===== src/rtl/vga_sync_gen_if.sv =====
// Raster timing bundle from the sync generator to the per-pixel renderers.
// Consumers sample every field on cycles where pix_en is high.
interface vga_sync_gen_if;
  logic       pix_en;
  logic [9:0] xCount;
  logic [9:0] yCount;
  logic       hsync;
  logic       vsync;
  logic       video_on;
  logic       update;
  logic [7:0] frame_cnt;

  modport master (
    output pix_en, xCount, yCount, hsync, vsync, video_on, update, frame_cnt
  );

  modport slave (
    input pix_en, xCount, yCount, hsync, vsync, video_on, update, frame_cnt
  );
endinterface


===== src/rtl/vga_sync_gen.sv =====
// VGA pixel-timing source: clock divider, raster counters, sync/blank decode
// and a once-per-frame update strobe, all registered.
module vga_sync_gen #(
  parameter int CLK_DIV  = 2,
  parameter int H_ACTIVE = 640,
  parameter int H_FP     = 16,
  parameter int H_SYNC   = 96,
  parameter int H_BP     = 48,
  parameter int V_ACTIVE = 480,
  parameter int V_FP     = 10,
  parameter int V_SYNC   = 2,
  parameter int V_BP     = 33
) (
  input  logic           clk,
  input  logic           rst,
  vga_sync_gen_if.master vga
);

  localparam int H_TOTAL = H_ACTIVE + H_FP + H_SYNC + H_BP;
  localparam int V_TOTAL = V_ACTIVE + V_FP + V_SYNC + V_BP;
  localparam int DIV_W   = (CLK_DIV > 1) ? $clog2(CLK_DIV) : 1;

  // 11-bit boundaries so a sync pulse ending exactly at 1024 still compares correctly
  localparam logic [10:0] H_VIS      = 11'(H_ACTIVE);
  localparam logic [10:0] HS_START   = 11'(H_ACTIVE + H_FP);
  localparam logic [10:0] HS_END     = 11'(H_ACTIVE + H_FP + H_SYNC);
  localparam logic [10:0] V_VIS      = 11'(V_ACTIVE);
  localparam logic [10:0] VS_START   = 11'(V_ACTIVE + V_FP);
  localparam logic [10:0] VS_END     = 11'(V_ACTIVE + V_FP + V_SYNC);
  localparam logic [9:0]  X_LAST     = 10'(H_TOTAL - 1);
  localparam logic [9:0]  Y_LAST     = 10'(V_TOTAL - 1);
  localparam logic [DIV_W-1:0] DIV_LAST = DIV_W'(CLK_DIV - 1);

  if (H_TOTAL > 1024 || V_TOTAL > 1024) begin : g_bad_totals
    $error("vga_sync_gen: H_TOTAL and V_TOTAL must both be <= 1024");
  end
  if (CLK_DIV < 1 || CLK_DIV > 16) begin : g_bad_div
    $error("vga_sync_gen: CLK_DIV must be in 1..16");
  end

  logic [DIV_W-1:0] divCntReg;
  logic             pixEnReg;
  logic [9:0]       xCountReg, xCountNext;
  logic [9:0]       yCountReg, yCountNext;
  logic [7:0]       frameCntReg, frameCntNext;
  logic             hsyncReg, hsyncNext;
  logic             vsyncReg, vsyncNext;
  logic             videoOnReg, videoOnNext;
  logic             updateReg, updateNext;
  logic             xWrap, yWrap;

  always_ff @(posedge clk or negedge rst) begin
    if (!rst) begin
      divCntReg <= '0;
      pixEnReg  <= 1'b0;
    end else if (divCntReg == DIV_LAST) begin
      divCntReg <= '0;
      pixEnReg  <= 1'b1;
    end else begin
      divCntReg <= divCntReg + 1'b1;
      pixEnReg  <= 1'b0;
    end
  end

  always_comb begin
    xWrap        = (xCountReg == X_LAST);
    yWrap        = (yCountReg == Y_LAST);
    xCountNext   = xWrap ? 10'd0 : xCountReg + 10'd1;
    yCountNext   = yCountReg;
    frameCntNext = frameCntReg;
    if (xWrap) begin
      yCountNext = yWrap ? 10'd0 : yCountReg + 10'd1;
      if (yWrap) begin
        frameCntNext = frameCntReg + 8'd1;
      end
    end
    // Decode from the next position so the registered flags line up with it
    hsyncNext   = !(({1'b0, xCountNext} >= HS_START) && ({1'b0, xCountNext} < HS_END));
    vsyncNext   = !(({1'b0, yCountNext} >= VS_START) && ({1'b0, yCountNext} < VS_END));
    videoOnNext = ({1'b0, xCountNext} < H_VIS) && ({1'b0, yCountNext} < V_VIS);
    updateNext  = ({1'b0, yCountNext} == V_VIS);
  end

  always_ff @(posedge clk or negedge rst) begin
    if (!rst) begin
      xCountReg   <= '0;
      yCountReg   <= '0;
      frameCntReg <= '0;
      hsyncReg    <= 1'b1;
      vsyncReg    <= 1'b1;
      videoOnReg  <= 1'b0;
      updateReg   <= 1'b0;
    end else if (pixEnReg) begin
      xCountReg   <= xCountNext;
      yCountReg   <= yCountNext;
      frameCntReg <= frameCntNext;
      hsyncReg    <= hsyncNext;
      vsyncReg    <= vsyncNext;
      videoOnReg  <= videoOnNext;
      updateReg   <= updateNext;
    end
  end

  assign vga.pix_en    = pixEnReg;
  assign vga.xCount    = xCountReg;
  assign vga.yCount    = yCountReg;
  assign vga.hsync     = hsyncReg;
  assign vga.vsync     = vsyncReg;
  assign vga.video_on  = videoOnReg;
  assign vga.update    = updateReg;
  assign vga.frame_cnt = frameCntReg;

endmodule


===== src/flat_wrapper.sv =====
// flat-port wrapper written by rule: the top's interface ports become plain ports
module vga_sync_gen_flat 
#(
  parameter int CLK_DIV  = 2,
  parameter int H_ACTIVE = 640,
  parameter int H_FP     = 16,
  parameter int H_SYNC   = 96,
  parameter int H_BP     = 48,
  parameter int V_ACTIVE = 480,
  parameter int V_FP     = 10,
  parameter int V_SYNC   = 2,
  parameter int V_BP     = 33
)
  (clk, rst, vga_pix_en, vga_xCount, vga_yCount, vga_hsync, vga_vsync, vga_video_on, vga_update, vga_frame_cnt);
  vga_sync_gen_if vga_i ();
  input  logic clk;
  input  logic rst;
  output wire logic [$bits(vga_i.pix_en)-1:0] vga_pix_en;
  output wire logic [$bits(vga_i.xCount)-1:0] vga_xCount;
  output wire logic [$bits(vga_i.yCount)-1:0] vga_yCount;
  output wire logic [$bits(vga_i.hsync)-1:0] vga_hsync;
  output wire logic [$bits(vga_i.vsync)-1:0] vga_vsync;
  output wire logic [$bits(vga_i.video_on)-1:0] vga_video_on;
  output wire logic [$bits(vga_i.update)-1:0] vga_update;
  output wire logic [$bits(vga_i.frame_cnt)-1:0] vga_frame_cnt;
  assign vga_pix_en = vga_i.pix_en;
  assign vga_xCount = vga_i.xCount;
  assign vga_yCount = vga_i.yCount;
  assign vga_hsync = vga_i.hsync;
  assign vga_vsync = vga_i.vsync;
  assign vga_video_on = vga_i.video_on;
  assign vga_update = vga_i.update;
  assign vga_frame_cnt = vga_i.frame_cnt;
  vga_sync_gen #(.CLK_DIV(CLK_DIV), .H_ACTIVE(H_ACTIVE), .H_FP(H_FP), .H_SYNC(H_SYNC), .H_BP(H_BP), .V_ACTIVE(V_ACTIVE), .V_FP(V_FP), .V_SYNC(V_SYNC), .V_BP(V_BP)) u_core (.clk(clk), .rst(rst), .vga(vga_i));
endmodule

===== config.mk =====
export PLATFORM = asap7
export DESIGN_NAME = vga_sync_gen_flat
export DESIGN_NICKNAME = d
export VERILOG_FILES = /design/src/rtl/vga_sync_gen_if.sv /design/src/rtl/vga_sync_gen.sv /design/src/flat_wrapper.sv
export SDC_FILE = /design/constraint.sdc
export NUM_CORES = 1
export LEC_CHECK = 0
export ABC_AREA = 1
export ABC_CLOCK_PERIOD_IN_PS = 280
export BUFFER_PORTS_ARGS = -buffer_cell BUFx3_ASAP7_75t_R
export CORE_UTILIZATION = 36
export CORNER = TC
export CTS_BUF_LIST = BUFx4_ASAP7_75t_R
export CTS_CLUSTER_SIZE = 40
export DETAILED_ROUTE_END_ITERATION = 7
export MAX_ROUTING_LAYER = M5
export PLACE_DENSITY = 0.68
export REMOVE_ABC_BUFFERS = 1
export SLEW_MARGIN = 20
export SYNTH_ARGS = -nofsm -noshare
export SYNTH_HDL_FRONTEND = slang
export SYNTH_SLANG_ARGS = --single-unit
export TNS_END_PERCENT = 20

===== constraint.sdc =====
# times in ps, capacitances in fF
create_clock -name clk -period 280 [get_ports clk]
set_input_delay 14 -clock clk [delete_from_list [all_inputs] [get_ports clk]]
set_output_delay 14 -clock clk [all_outputs]
set_load 0.5 [all_outputs]

===== asap7_excerpts/config.mk =====
# Excerpt of asap7/config.mk
# A value set with ?= is a default, which the design's own settings replace.
export DONT_USE_CELLS          = *x1p*_ASAP7* *xp*_ASAP7*
export DONT_USE_CELLS          += SDF* ICG*
export IO_PLACER_H             ?= M4
export IO_PLACER_V             ?= M5
export PLACE_DENSITY ?= 0.60
export MIN_ROUTING_LAYER       ?= M2
export MIN_CLK_ROUTING_LAYER   ?= M4
export MAX_ROUTING_LAYER       ?= M7

===== asap7_excerpts/tech.lef =====
# Excerpt of asap7/lef/asap7_tech_1x_201209.lef
LAYER M2
  TYPE ROUTING ;
  DIRECTION HORIZONTAL ;
  WIDTH 0.018 ;
  PITCH 0.045 0.036 ;
END M2
LAYER M3
  TYPE ROUTING ;
  DIRECTION VERTICAL ;
  PITCH 0.036 ;
  WIDTH 0.018 ;
END M3
LAYER M4
  TYPE ROUTING ;
  DIRECTION HORIZONTAL ;
  PITCH 0.048 ;
  WIDTH 0.024 ;
END M4
LAYER M5
  TYPE ROUTING ;
  DIRECTION VERTICAL ;
  PITCH 0.048 ;
  WIDTH 0.024 ;
END M5
LAYER M6
  TYPE ROUTING ;
  DIRECTION HORIZONTAL ;
  PITCH 0.064 ;
  WIDTH 0.032 ;
END M6
LAYER M7
  TYPE ROUTING ;
  DIRECTION VERTICAL ;
  PITCH 0.064 ;
  WIDTH 0.032 ;
  TYPE ROUTING ;
  DIRECTION VERTICAL ;
END M7
# Excerpt of asap7/lef/asap7sc7p5t_28_R_1x_220121a.lef
SITE asap7sc7p5t
  CLASS CORE ;
  SIZE 0.054 BY 0.270 ;
END asap7sc7p5t

===== asap7_excerpts/setRC.tcl =====
# Excerpt of asap7/setRC.tcl
# Resistance in kohm and capacitance in fF, per um of wire. Final timing uses extracted values instead.
set_layer_rc -layer M2 -resistance 4.62311E-02 -capacitance 1.84542E-01
set_layer_rc -layer M3 -resistance 3.63251E-02 -capacitance 1.53955E-01
set_layer_rc -layer M4 -resistance 2.03083E-02 -capacitance 1.89434E-01
set_layer_rc -layer M5 -resistance 1.93005E-02 -capacitance 1.71593E-01
set_layer_rc -layer M6 -resistance 1.18619E-02 -capacitance 1.76146E-01
set_layer_rc -layer M7 -resistance 1.25311E-02 -capacitance 1.47030E-01
set_wire_rc -signal -resistance 3.23151E-02 -capacitance 1.73323E-01
set_wire_rc -clock -resistance 5.13971E-02 -capacitance 1.44549E-01

===== asap7_excerpts/cells.lib =====
/* An excerpt, not the whole library; the values are those that the flow read. Cells: for some kinds
   of gate, the type with the most instances after synthesis of run 1. It also covers part of the
   worst setup path after synthesis of run 1. Some of that path's arcs have their delay table, in
   full. All files have the units and conditions of the first. Everything else is left out. */
/* asap7/lib/NLDM/asap7sc7p5t_INVBUF_RVT_TT_nldm_220122.lib.gz */
library (asap7sc7p5t_INVBUF_RVT_TT_nldm_211120) {
  delay_model : table_lookup;
  capacitive_load_unit (1,ff);
  leakage_power_unit : "1pW";
  time_unit : "1ps";
  voltage_unit : "1V";
  input_threshold_pct_fall : 50;
  input_threshold_pct_rise : 50;
  nom_temperature : 25;
  nom_voltage : 0.7;
  output_threshold_pct_fall : 50;
  output_threshold_pct_rise : 50;
  slew_lower_threshold_pct_fall : 10;
  slew_lower_threshold_pct_rise : 10;
  slew_upper_threshold_pct_fall : 90;
  slew_upper_threshold_pct_rise : 90;
  operating_conditions (PVT_0P7V_25C) {
    process : 1;
    temperature : 25;
    voltage : 0.7;
  }
  lu_table_template (delay_template_7x7_x1) {
    variable_1 : input_net_transition;
    variable_2 : total_output_net_capacitance;
  }
  cell (INVx1_ASAP7_75t_R) {
    area : 0.04374;
    leakage_power () {
      value : 51.1588;
    }
    pin (Y) {
      direction : output;
      function : "!A";
    }
    pin (A) {
      direction : input;
      capacitance : 0.619928;
    }
  }
  cell (INVx2_ASAP7_75t_R) {
    area : 0.05832;
    pin (Y) {
      direction : output;
      function : "!A";
      timing () {
        related_pin : "A";
        timing_sense : negative_unate;
        timing_type : combinational;
        cell_rise (delay_template_7x7_x1) {
          index_1 ("5, 10, 20, 40, 80, 160, 320");
          index_2 ("1.44, 2.88, 5.76, 11.52, 23.04, 46.08, 92.16");
          values ( \
            "6.49347, 9.41474, 15.2047, 26.5584, 49.3146, 94.8683, 185.85", \
            "8.27935, 11.1874, 16.9408, 28.3718, 51.0889, 96.5722, 187.521", \
            "11.0707, 14.8192, 20.7805, 32.1129, 54.7735, 100.292, 191.147", \
            "14.8689, 20.0835, 27.8112, 39.6002, 62.1793, 107.58, 198.812", \
            "20.0249, 27.2426, 38.1003, 53.869, 77.4781, 122.866, 213.88", \
            "27.0267, 36.9854, 52.263, 74.0819, 105.708, 153.744, 243.782", \
            "36.7686, 50.5268, 71.2707, 101.886, 145.512, 209.626, 305.512" \
          );
        }
      }
    }
    pin (A) {
      direction : input;
      capacitance : 1.19281;
    }
  }
}
/* asap7/lib/NLDM/asap7sc7p5t_OA_RVT_TT_nldm_211120.lib.gz */
library (asap7sc7p5t_OA_RVT_TT_nldm_211120) {
  cell (OAI21x1_ASAP7_75t_R) {
    area : 0.11664;
    leakage_power () {
      value : 140.085;
    }
    pin (Y) {
      direction : output;
      function : "(!A1 * !A2) + (!B)";
    }
    pin (A1) {
      direction : input;
      capacitance : 1.1124;
    }
    pin (A2) {
      direction : input;
      capacitance : 0.952497;
    }
    pin (B) {
      direction : input;
      capacitance : 1.25069;
    }
  }
}
/* asap7/lib/NLDM/asap7sc7p5t_SEQ_RVT_TT_nldm_220123.lib */
library (asap7sc7p5t_SEQ_RVT_TT_nldm_220123) {
  cell (DFFASRHQNx1_ASAP7_75t_R) {
    area : 0.37908;
    leakage_power () {
      value : 288.555;
    }
    pin (QN) {
      direction : output;
      function : "IQN";
    }
    pin (CLK) {
      direction : input;
      capacitance : 0.462899;
    }
    pin (D) {
      direction : input;
      capacitance : 0.561679;
    }
    pin (RESETN) {
      direction : input;
      capacitance : 0.73979;
    }
    pin (SETN) {
      direction : input;
      capacitance : 1.07945;
    }
    ff (IQN,IQNN) {
      clear : "!SETN";
      clocked_on : "CLK";
      next_state : "!D";
      preset : "!RESETN";
    }
  }
}
/* asap7/lib/NLDM/asap7sc7p5t_SIMPLE_RVT_TT_nldm_211120.lib.gz */
library (asap7sc7p5t_SIMPLE_RVT_TT_nldm_211120) {
  lu_table_template (delay_template_7x7_x1) {
    variable_1 : input_net_transition;
    variable_2 : total_output_net_capacitance;
  }
  cell (AND2x4_ASAP7_75t_R) {
    area : 0.1458;
    pin (Y) {
      direction : output;
      function : "(A * B)";
      timing () {
        related_pin : "B";
        timing_sense : positive_unate;
        timing_type : combinational;
        cell_rise (delay_template_7x7_x1) {
          index_1 ("5, 10, 20, 40, 80, 160, 320");
          index_2 ("2.88, 5.76, 11.52, 23.04, 46.08, 92.16, 184.32");
          values ( \
            "18.6756, 22.2682, 28.5449, 40.2857, 63.2685, 109.031, 200.424", \
            "20.1789, 23.7591, 30.0405, 41.7883, 64.7817, 110.548, 201.936", \
            "23.3771, 26.9482, 33.2286, 44.9868, 67.9941, 113.772, 205.17", \
            "28.2726, 31.9331, 38.3142, 50.109, 73.11, 118.879, 210.289", \
            "34.775, 38.4717, 44.768, 56.6828, 79.77, 125.643, 216.998", \
            "43.2358, 47.1337, 53.5716, 65.3114, 88.4222, 134.665, 225.958", \
            "53.4335, 57.8262, 64.5998, 76.3532, 99.2799, 145.099, 236.736" \
          );
        }
      }
    }
    pin (A) {
      direction : input;
      capacitance : 1.02282;
    }
    pin (B) {
      direction : input;
      capacitance : 0.986417;
    }
  }
  cell (NAND2x1_ASAP7_75t_R) {
    area : 0.08748;
    leakage_power () {
      value : 91.2355;
    }
    pin (Y) {
      direction : output;
      function : "(!A) + (!B)";
    }
    pin (A) {
      direction : input;
      capacitance : 0.990183;
    }
    pin (B) {
      direction : input;
      capacitance : 0.990331;
    }
  }
  cell (NAND2x2_ASAP7_75t_R) {
    area : 0.1458;
    pin (Y) {
      direction : output;
      function : "(!A) + (!B)";
      timing () {
        related_pin : "A";
        timing_sense : negative_unate;
        timing_type : combinational;
        cell_rise (delay_template_7x7_x1) {
          index_1 ("5, 10, 20, 40, 80, 160, 320");
          index_2 ("1.44, 2.88, 5.76, 11.52, 23.04, 46.08, 92.16");
          values ( \
            "10.308, 13.3441, 19.0595, 30.568, 53.4593, 99.1586, 190.513", \
            "12.0015, 14.9962, 20.89, 32.3737, 55.2773, 100.898, 192.259", \
            "15.6461, 18.69, 24.5359, 36.0475, 58.9927, 104.532, 195.885", \
            "21.1904, 25.2834, 32.0861, 43.7188, 66.3631, 112.205, 203.298", \
            "28.903, 34.6813, 43.8463, 58.3173, 81.7271, 126.992, 217.873", \
            "40.2223, 47.9293, 60.3941, 80.5302, 110.895, 157.637, 248.58", \
            "56.9282, 67.1518, 84.3181, 111.403, 153.341, 214.891, 310.729" \
          );
        }
      }
    }
    pin (A) {
      direction : input;
      capacitance : 1.92205;
    }
    pin (B) {
      direction : input;
      capacitance : 2.03952;
    }
  }
  cell (NOR2x1_ASAP7_75t_R) {
    area : 0.08748;
    leakage_power () {
      value : 82.0628;
    }
    pin (Y) {
      direction : output;
      function : "(!A * !B)";
    }
    pin (A) {
      direction : input;
      capacitance : 1.00136;
    }
    pin (B) {
      direction : input;
      capacitance : 1.01718;
    }
  }
}

=== Cells and area after synthesis of run 1, for the excerpt's cell types ===
{| class="wikitable"
|+ Cells by type
! cell type !! count !! total area (µm²)
|-
| NOR2x1 || 38 || 3.324
|-
| NAND2x1 || 35 || 3.062
|-
| DFFASRHQNx1 || 34 || 12.889
|-
| INVx1 || 32 || 1.400
|-
| OAI21x1 || 21 || 2.449
|-
| INVx2 || 7 || 0.408
|-
| NAND2x2 || 3 || 0.437
|-
| AND2x4 || 1 || 0.146
|-
| types not in the excerpt (20) || 97 || 12.101
|-
| all cells || 268 || 36.217
|}

=== Slew, load and delay along the worst setup path after synthesis of run 1 ===
OpenSTA, ideal clock, no wires.

* Path type: register -> register
* Launch clock arrival: 0.0 ps

{| class="wikitable"
|+ Arc by arc
! cell type !! pins !! edge in and out !! input transition (ps) !! fanout !! load capacitance (fF) !! cell delay (ps)
|-
| DFFASRHQNx1 || CLK to QN || rise to rise || 0.0 || 4 || 4.47 || 71.1
|-
| NOR2x2 || A to Y || rise to fall || 52.5 || 2 || 2.84 || 24.1
|-
| NAND2x2 || A to Y || fall to rise || 24.6 || 5 || 7.74 || 30.3
|-
| INVx5 || A to Y || rise to fall || 42.5 || 3 || 4.18 || 13.8
|-
| NAND3x2 || A to Y || fall to rise || 15.2 || 2 || 2.87 || 16.7
|-
| BUFx12f || A to Y || rise to rise || 30.4 || 10 || 11.52 || 25.3
|-
| AND2x4 || B to Y || rise to rise || 14.5 || 2 || 1.70 || 20.2
|-
| OAI21x1 || A1 to Y || rise to fall || 9.5 || 3 || 3.46 || 16.7
|-
| INVx2 || A to Y || fall to rise || 27.5 || 1 || 0.99 || 11.2
|-
| NAND2x1 || A to Y || rise to fall || 11.9 || 1 || 1.10 || 10.3
|-
| OAI21x1 || A1 to Y || fall to rise || 12.5 || 1 || 0.56 || 12.0
|}

* Arrival time: 251.6 ps
* Required time: 257.2 ps
* Path slack: 5.6 ps

==> flow_summary.json, run 1 <==
{
  "outcome": "finished clean",
  "die_y_um": 12.0,
  "critPathCaptureType": "flop",
  "insertion_delay_ps": 56,
  "finalNonFillerCells": 440,
  "worstMarginPinSlew_ps": 144,
  "ys_seq_area_frac": 0.356,
  "synth_cell_types": 28,
  "layout-drive-gt1-share": 0.367,
  "portBuffers": 34,
  "crit_type": "reg -> reg",
  "ant_nets": 0,
  "drt_pass1_iterations": 2,
  "grt_remaining_overflow": 0,
  "wl_m2_um": 272,
  "clockRootBuffer": "BUFx4",
  "maxCapViolations": 0,
  "cts_sinks": 34,
  "hold_violations": 0,
  "cts_buffer_depth": 2,
  "grt_pass1_vias": 2320,
  "syn_avg_cell_area_um2": 0.135,
  "use_m3": 0.113,
  "final_common_cell": "BUFx3",
  "worstPathArrival_ps": 308,
  "final_nets": 369,
  "fp-row-count": 36,
  "max_freq_mhz": 3700,
  "initialDrtViolationCount": 51,
  "p_total_mw": 0.179,
  "setup_viol": 0,
  "die_x_um": 12.0,
  "antennaDiodeCount": 0,
  "finalClockSkew_ps": 3.43,
  "wl_m4_um": 44,
  "ys_warn_count": 1,
  "numCtsBuffers": 5,
  "dpl.hpwl_um": 491,
  "cts.reportedPaths.clkPinSlew_ps": 21,
  "irDropWorstVdd_uv": 1970,
  "required_ps": 318,
  "drc": 0,
  "routed_wl_um": 648,
  "initial_core_util": 0.373,
  "synthFlopType": "DFFASRHQNx1",
  "grtUsageTotal": 0.0733,
  "grt_max_degree": 33,
  "crit_path_start_kind": "flop",
  "design_area_um2": 45.6,
  "async_flop_share": 1.00,
  "syn2layout_area_growth_pct": 25.8,
  "grt_pass1_wl_mm": 1.08,
  "period_share": 0.964,
  "vias": 2429,
  "routabilityCongestion": 0.564,
  "dpl.cell_count": 422,
  "synthesis.area_um2": 36.2,
  "min_path_type": "in -> async",
  "grt.busiest_layer": "M2",
  "power_density_nw_per_um2": 3940,
  "htreeDepth": 2,
  "wl_m3_um": 316,
  "wire_per_inst_um": 1.47,
  "die-area_um2": 145,
  "cts_tree": "built",
  "io-pin-count": 35,
  "p_leak_nw": 45.0,
  "cp_max_fo": 4,
  "use_m2": 0.129,
  "m4_usage": 0.0185,
  "avgViaCountPerCell": 5.52,
  "postPlaceCellArea_um2": 43.6,
  "core-area_um2": 97.1,
  "slew_viol_final": 0,
  "netlist_instances": 268,
  "maxSlewHeadroom": 0.550,
  "min_period_ps": 270,
  "ys_ff_latch": 34,
  "final_cell_mix": "BUFx3, NOR2x1, NAND2x1"
}
[area by class of cell]
class | count | area [um2]
flip-flops and latches | 34 | 12.9
tie cells | 34 | 1.49
inverters | 42 | 2.08
well taps | 72 | 2.10
multi-input cells | 183 | 20.3
clock inverters | 3 | 0.190
clock buffers | 5 | 0.510
fillers | 532 | 51.5
repair buffers | 67 | 5.96
[Yosys cell counts (4+ instances only)]
cell type | instances | area, um2
XOR2x2 | 20 | 3.21
AOI21x1 | 7 | 0.816
INVx1 | 32 | 1.40
INVx2 | 7 | 0.408
NOR2x1 | 38 | 3.32
AND3x1 | 7 | 0.612
AND2x2 | 10 | 0.875
OAI21x1 | 21 | 2.45
NOR3x1 | 4 | 0.642
NAND2x1 | 35 | 3.06
AO21x1 | 16 | 1.40
NOR2x2 | 8 | 1.17
DFFASRHQNx1 | 34 | 12.9
BUFx6f | 5 | 0.729
[flip-flops by register name, indices dropped and copies added, names as in the netlist]
signal                flops
u_core.vga.vsync          1
u_core.vga.hsync          1
u_core.vga.xCount        10
u_core.vga.frame_cnt      8
u_core.divCntReg          1
u_core.vga.update         1
u_core.vga.pix_en         1
u_core.vga.yCount        10
u_core.vga.video_on       1
[per-layer routing]
metal,part of all wire,vias to the layer above
M7,0,-
M6,0,0
M5,0.023,0
M3,0.49,93
M4,0.068,19
M2,0.42,1341
M1,-,976
[timing repair]
action	in CTS	in global routing
pin swaps	0	1
hold buffers	5	0
setup buffers	1	3
setup endpoints to repair	2	6
resized for setup	1	2
cloned	0	1
endpoints found under the hold margin	34	0
[cells by family after synthesis]
kind of cell	after synthesis	synth area share
xor gates and xnor gates	22	0.0982
DFF	34	0.356
AOI/OAI and AO/OA	48	0.141
and+or+nand+nor	112	0.312
buffers and inverters	51	0.0910
other	1	0.00121
[worst paths after layout]
check,slack [ps],cells after the start,from,end
max,10,7,u_core.vga.xCount[6],u_core.vga.vsync
min in group clk,47,0,u_core.divCntReg,u_core.divCntReg
max reg2reg,10,7,u_core.vga.xCount[6],u_core.vga.vsync
max in group asynchronous,204,5,rst,u_core.vga.yCount[1]
min reg2reg,47,0,u_core.divCntReg,u_core.divCntReg
min,13,5,rst,u_core.vga.hsync
[where the power goes]
part           switching [mW]  internal, mW
sequential                  0        0.0851
combinational         0.00651       0.00118
clock                  0.0510        0.0356
[critical path, cell delays in order, from the launching register on]
cell and delay (ps):
DFFASRHQNx1 75, NAND2x1 28, NOR2x2 24, NAND3x1 39
AOI21x1 23, OAI21x1 28, NOR3x1 21, AOI21x1 13
[stage by stage]
step                setup WS (ps)  setup TNS (ps)  hold slack (ps)   util
detailed placement          -2.85           -4.53             33.3  0.449
floorplan                   -77.7           -1041            -12.7      -
global route            -0.000444               0             14.2  0.469
global placement           -0.948          -0.948             33.0  0.449
finish                       10.0               0             13.0  0.469
CTS                          2.67               0             12.7  0.462
Note: power is estimated with default switching activity, not from simulation.
==> run 2: changes to the inputs <==
--- a/config.mk
+++ b/config.mk
@@ -14,7 +14,7 @@
 export CTS_CLUSTER_SIZE = 40
 export DETAILED_ROUTE_END_ITERATION = 7
 export MAX_ROUTING_LAYER = M5
-export PLACE_DENSITY = 0.68
+export PLACE_DENSITY = 0.69
 export REMOVE_ABC_BUFFERS = 1
 export SLEW_MARGIN = 20
 export SYNTH_ARGS = -nofsm -noshare
==> run 2 against run 1 <==
  * Critical path depth increased by 2
  * Sequential share of layout area grew 0.39 points
  * Non-clock buffer count is 3 lower
  * Final cell count is 0.91% lower
  * Critical path type unchanged
==> flow_summary.json, run 2 (synthesis results as in run 1) <==
{
  "initialDrtViolationCount": 27,
  "maxSlewHeadroom": 0.544,
  "fillers": 546,
  "p_int_mw": 0.123,
  "multiInputGateArea_um2": 20.0,
  "syn2layout_area_growth_pct": 24.1,
  "r2r_start": "u_core.vga.xCount[0]",
  "cpMostUsedCell": "NOR2x2",
  "crit_type": "reg -> reg",
  "antennaDiodeCount": 0,
  "vias": 2378,
  "wl_m4_um": 38,
  "dpl.cell_count": 419,
  "clockRootBuffer": "BUFx4",
  "wire_per_inst_um": 1.47,
  "dpl.hpwl_um": 493,
  "max_freq_mhz": 3650,
  "grt_pass1_wl_mm": 1.08,
  "grt_pass1_vias": 2329,
  "portBuffers": 34,
  "critPathBufInv": 1,
  "slew_viol_final": 0,
  "drt_pass1_iterations": 3,
  "grt_max_degree": 33,
  "finalClockSkew_ps": 3.64,
  "cts.reportedPaths.clkPinSlew_ps": 24,
  "numCtsBuffers": 5,
  "htreeDepth": 2,
  "final_nets": 365,
  "critPathCaptureType": "flop",
  "io-pin-count": 35,
  "fp-row-count": 36,
  "maxCapViolations": 0,
  "min_path_type": "in -> async",
  "routed_wl_um": 641,
  "grtUsageTotal": 0.0737,
  "hold_violations": 0,
  "rsz0062_at_grt": "true",
  "worstPathArrival_ps": 312,
  "grt_remaining_overflow": 0,
  "p_clk_frac": 0.498,
  "cp_max_fo": 10,
  "p_sw_frac": 0.333,
  "cts_tree": "built",
  "wl_m3_um": 300,
  "irDropWorstVdd_uv": 1840,
  "cts_sinks": 34,
  "design_area_um2": 45.0,
  "worstReg2RegEnd": "u_core.vga.update",
  "required_ps": 319,
  "wl_m2_um": 287,
  "die_x_um": 12.0,
  "cp_top_family": "simple AND/OR/NAND/NOR gates",
  "cts_buffer_depth": 2,
  "power_frac_seq": 0.460,
  "outcome": "finished clean",
  "crit_path_max_incr_delay_ps": 70,
  "crit_path_top_delay_cell": "DFFASRHQNx1",
  "min_period_ps": 274,
  "worstMarginPinSlew_ps": 146,
  "layout-drive-gt1-share": 0.360,
  "insertion_delay_ps": 56,
  "p_total_mw": 0.185,
  "crit_path_start_kind": "flop",
  "die_y_um": 12.0,
  "postPlaceCellArea_um2": 43.4,
  "period_share": 0.977,
  "initial_core_util": 0.373,
  "final_cell_mix": "BUFx3, NOR2x1, NAND2x1",
  "p_sw_mw": 0.0615,
  "final_common_cell": "BUFx3",
  "finalNonFillerCells": 436,
  "power_density_nw_per_um2": 4120,
  "ant_nets": 0,
  "core-area_um2": 97.1,
  "pwr-share-comb": 0.042,
  "p_leak_nw": 43.9,
  "regArea_um2": 12.9,
  "avgViaCountPerCell": 5.45,
  "drc": 0,
  "path_cells": "NOR2x2, NAND2x2, INVx5, NAND3x2, AND2x2, NOR2x2, NOR2x1, NAND2x1, OAI21x1",
  "reg2reg_depth": 9,
  "setup_viol": 0,
  "die-area_um2": 145,
  "ff2ff_setup_slack_ps": 6,
  "routabilityCongestion": 0.563
}
==> run 2: worst max-delay path by stage <==
stage	startpoint	to	slack, ps	depth (start not counted)
final	u_core.vga.xCount[0]	u_core.vga.update	6	9
after global routing	u_core.vga.xCount[6]	u_core.vga.update	-2	8
after CTS	u_core.vga.xCount[4]	u_core.vga.video_on	0.03	9
after detailed placement	u_core.vga.xCount[4]	u_core.vga.video_on	-2	9
after global placement	u_core.vga.xCount[4]	u_core.vga.video_on	-3	9
after floorplan	u_core.vga.pix_en	u_core.vga.frame_cnt[5]	-78	4
==> run 2: routing by layer <==
layer  global-route usage  part of all wire
M2                  0.137              0.45
M3                  0.109              0.47
M4                 0.0163             0.059
M5                 0.0132             0.022
M6                      -                 0
M7                      -                 0
==> run 2: area by class of cell <==
| cell class | instances | area share |
|---|---|---|
| Inverter | 42 | 0.0464 |
| Clock buffer | 5 | 0.0114 |
| Sequential cell | 34 | 0.287 |
| Multi-Input combinational cell | 182 | 0.446 |
| Tie cell | 34 | 0.0331 |
| Timing Repair Buffer | 64 | 0.124 |
| Clock inverter | 3 | 0.00551 |
| Tap cell | 72 | 0.0467 |
==> run 2: stage by stage <==
stage / hold slack (ps) / worst slack [ps] / TNS [ps] / util
global route: 13.1 / -2.34 / -3.43 / 0.463
CTS: 12.2 / 0.0343 / 0 / 0.459
global placement: 33.2 / -2.81 / -2.81 / 0.447
finish: 12.5 / 6.39 / 0 / 0.463
floorplan: -12.7 / -77.7 / -1041 / -
detailed placement: 33.2 / -2.48 / -3.39 / 0.447
==> run 2: power by group through the flow <==
stage                     combinational (mW)  clock [mW]  sequential (mW)
after floorplan                      0.00318           0           0.0879
after global placement               0.00634           0           0.0879
after detailed placement             0.00638           0           0.0879
after CTS                            0.00771      0.0941           0.0851
after global routing                 0.00851      0.0994           0.0850
final                                0.00779      0.0921           0.0851
==> run 2: tightest hold or removal path, stage by stage <==
cell and delay (ps):
BUFx2 13, BUFx2 16, BUFx2 16, BUFx3 15, BUFx2 22
==> run 2: what timing repair did <==
item / in CTS / in global routing
hold buffers: 5 / 0
gates resized for setup: 0 / 2
pin swaps: 0 / 2
endpoints found under the hold margin: 34 / 0
setup buffers: 1 / 3
endpoints found under the setup margin: 1 / 8
==> run 3: changes to the inputs <==
--- a/config.mk
+++ b/config.mk
@@ -14,7 +14,6 @@
 export CTS_CLUSTER_SIZE = 40
 export DETAILED_ROUTE_END_ITERATION = 7
 export MAX_ROUTING_LAYER = M5
-export PLACE_DENSITY = 0.69
 export REMOVE_ABC_BUFFERS = 1
 export SLEW_MARGIN = 20
 export SYNTH_ARGS = -nofsm -noshare
==> run 3 against run 2 <==
  * Largest cell class unchanged
  * Clock-buffer cell count unchanged
  * Hold slack worse by 2.7 ps
  * Highest routed layer unchanged
  * Sequential share of layout area down 0.40 points
  * Critical endpoint is now u_core.vga.video_on
==> flow_summary.json, run 3 (synthesis results as in run 1) <==
{
  "outcome": "finished clean",
  "routabilityCongestion": 0.571,
  "crit_path_max_incr_delay_ps": 79,
  "core-area_um2": 97.1,
  "rsz0062_at_grt": "true",
  "insertion_delay_ps": 55,
  "wire_per_inst_um": 1.47,
  "layout-drive-gt1-share": 0.369,
  "power_density_nw_per_um2": 3920,
  "cts_buffer_depth": 2,
  "crit_path_top_delay_cell": "DFFASRHQNx1",
  "finalClockSkew_ps": 3.27,
  "drt_pass1_iterations": 2,
  "period_share": 0.964,
  "initialDrtViolationCount": 63,
  "initial_core_util": 0.373,
  "crit_path_start_kind": "flop",
  "setup_viol": 0,
  "grt_max_degree": 33,
  "final_nets": 370,
  "setup_ws_ps": 10.1,
  "worstPathArrival_ps": 306,
  "maxCapViolations": 0,
  "cts.reportedPaths.clkPinSlew_ps": 22,
  "maxSlewHeadroom": 0.517,
  "path_cells": "BUFx6f, NOR2x1, NAND2x1, NOR2x1, AND2x4, NOR3x1, AOI21x1, OAI21x1, OAI21x1",
  "numCtsBuffers": 5,
  "critPathCaptureType": "flop",
  "required_ps": 316,
  "worstMarginPinSlew_ps": 155,
  "p_leak_nw": 45.0,
  "final_common_cell": "BUFx3",
  "multiInputGateArea_um2": 20.3,
  "finalNonFillerCells": 441,
  "drc": 0,
  "hold_violations": 0,
  "fillers": 563,
  "htreeDepth": 2,
  "grt_remaining_overflow": 0,
  "cp_max_fo": 5,
  "fp-row-count": 36,
  "io-pin-count": 35,
  "cts_tree": "built",
  "grt_pass1_vias": 2317,
  "syn2layout_area_growth_pct": 25.9,
  "grtUsageTotal": 0.0734,
  "ant_nets": 0,
  "slew_viol_final": 0,
  "die_y_um": 12.0,
  "cts_sinks": 34,
  "whs_ps": 9.76,
  "dpl.hpwl_um": 505,
  "wl_m4_um": 36,
  "min_period_ps": 270,
  "grt_pass1_wl_mm": 1.08,
  "irDropWorstVdd_uv": 1950,
  "regArea_um2": 12.9,
  "pre_cts_ws_ps": -3.96,
  "min_path_type": "in -> async",
  "wl_m3_um": 322,
  "wl_m2_um": 279,
  "crit_type": "reg -> reg",
  "clockRootBuffer": "BUFx4",
  "routed_wl_um": 649,
  "avgViaCountPerCell": 5.40,
  "ff2ff_setup_slack_ps": 10,
  "p_total_mw": 0.179,
  "max_freq_mhz": 3710,
  "dpl.cell_count": 424,
  "vias": 2382,
  "die_x_um": 12.0,
  "die-area_um2": 145,
  "final_cell_mix": "BUFx3, NOR2x1, NAND2x1",
  "portBuffers": 34,
  "antennaDiodeCount": 0
}
-- run 3: changes by cell type in the layout (fill, tap and decap cells not counted), sizes merged --
cell / change
NAND3: +1
BUF: +4
-- run 3: layout make-up --
class	count	area share
tie cells	34	0.0326
well taps	72	0.0461
clock buffers	5	0.0112
repair buffers	68	0.131
multi-input cells	183	0.446
flip-flops and latches	34	0.283
inverters	42	0.0457
clock inverters	3	0.00416
-- run 3: path summary, 6_finish.rpt --
check	startpoint	end	cells after the start
setup reg to reg	u_core.vga.xCount[4]	u_core.vga.video_on	9
hold / removal	rst	u_core.vga.vsync	5
min in group clk	u_core.divCntReg	u_core.divCntReg	0
setup / recovery	u_core.vga.xCount[4]	u_core.vga.video_on	9
hold reg to reg	u_core.divCntReg	u_core.divCntReg	0
max in group asynchronous	rst	u_core.vga.xCount[4]	5
-- run 3: metal layers --
layer  vias up  share of wire  global-route usage
M1         978              -                   -
M2        1308           0.43               0.135
M3          78           0.50               0.112
M4          18          0.055              0.0157
M5           0          0.017              0.0115
M6           0              0                   -
M7           -              0                   -
-- run 3: repair_timing --
action                                  4_1_cts  5_1_grt
hold endpoints to repair                     34        0
endpoints found under the setup margin        3        8
hold buffers                                  5        0
pin swaps                                     0        1
setup buffers                                 1        2
gates resized for setup                       1        2
cloned                                        0        1
-- run 3: power breakdown --
part | internal, mW | switching [mW]
registers | 0.0851 | 0
clock network | 0.0356 | 0.0506
logic | 0.00117 | 0.00638
-- run 3: worst max-delay path, delay by kind of cell, from the launching register on --
kind            cells  cell delay (ps)
flops               1               79
buf+inv             1               32
simple gates        5               90
compound gates      3               49
-- run 3: through the flow --
step | instance area (um2) | TNS (ps) | utilization
6_report | 45.6 | 0 | 0.470
5_1_grt | 45.6 | -3.23 | 0.470
4_1_cts | 45.1 | 0 | 0.464
3_5_place_dp | 43.8 | -8.19 | 0.451
3_3_place_gp | 43.8 | -4.14 | 0.451
2_1_floorplan | 36.5 | -1041 | -
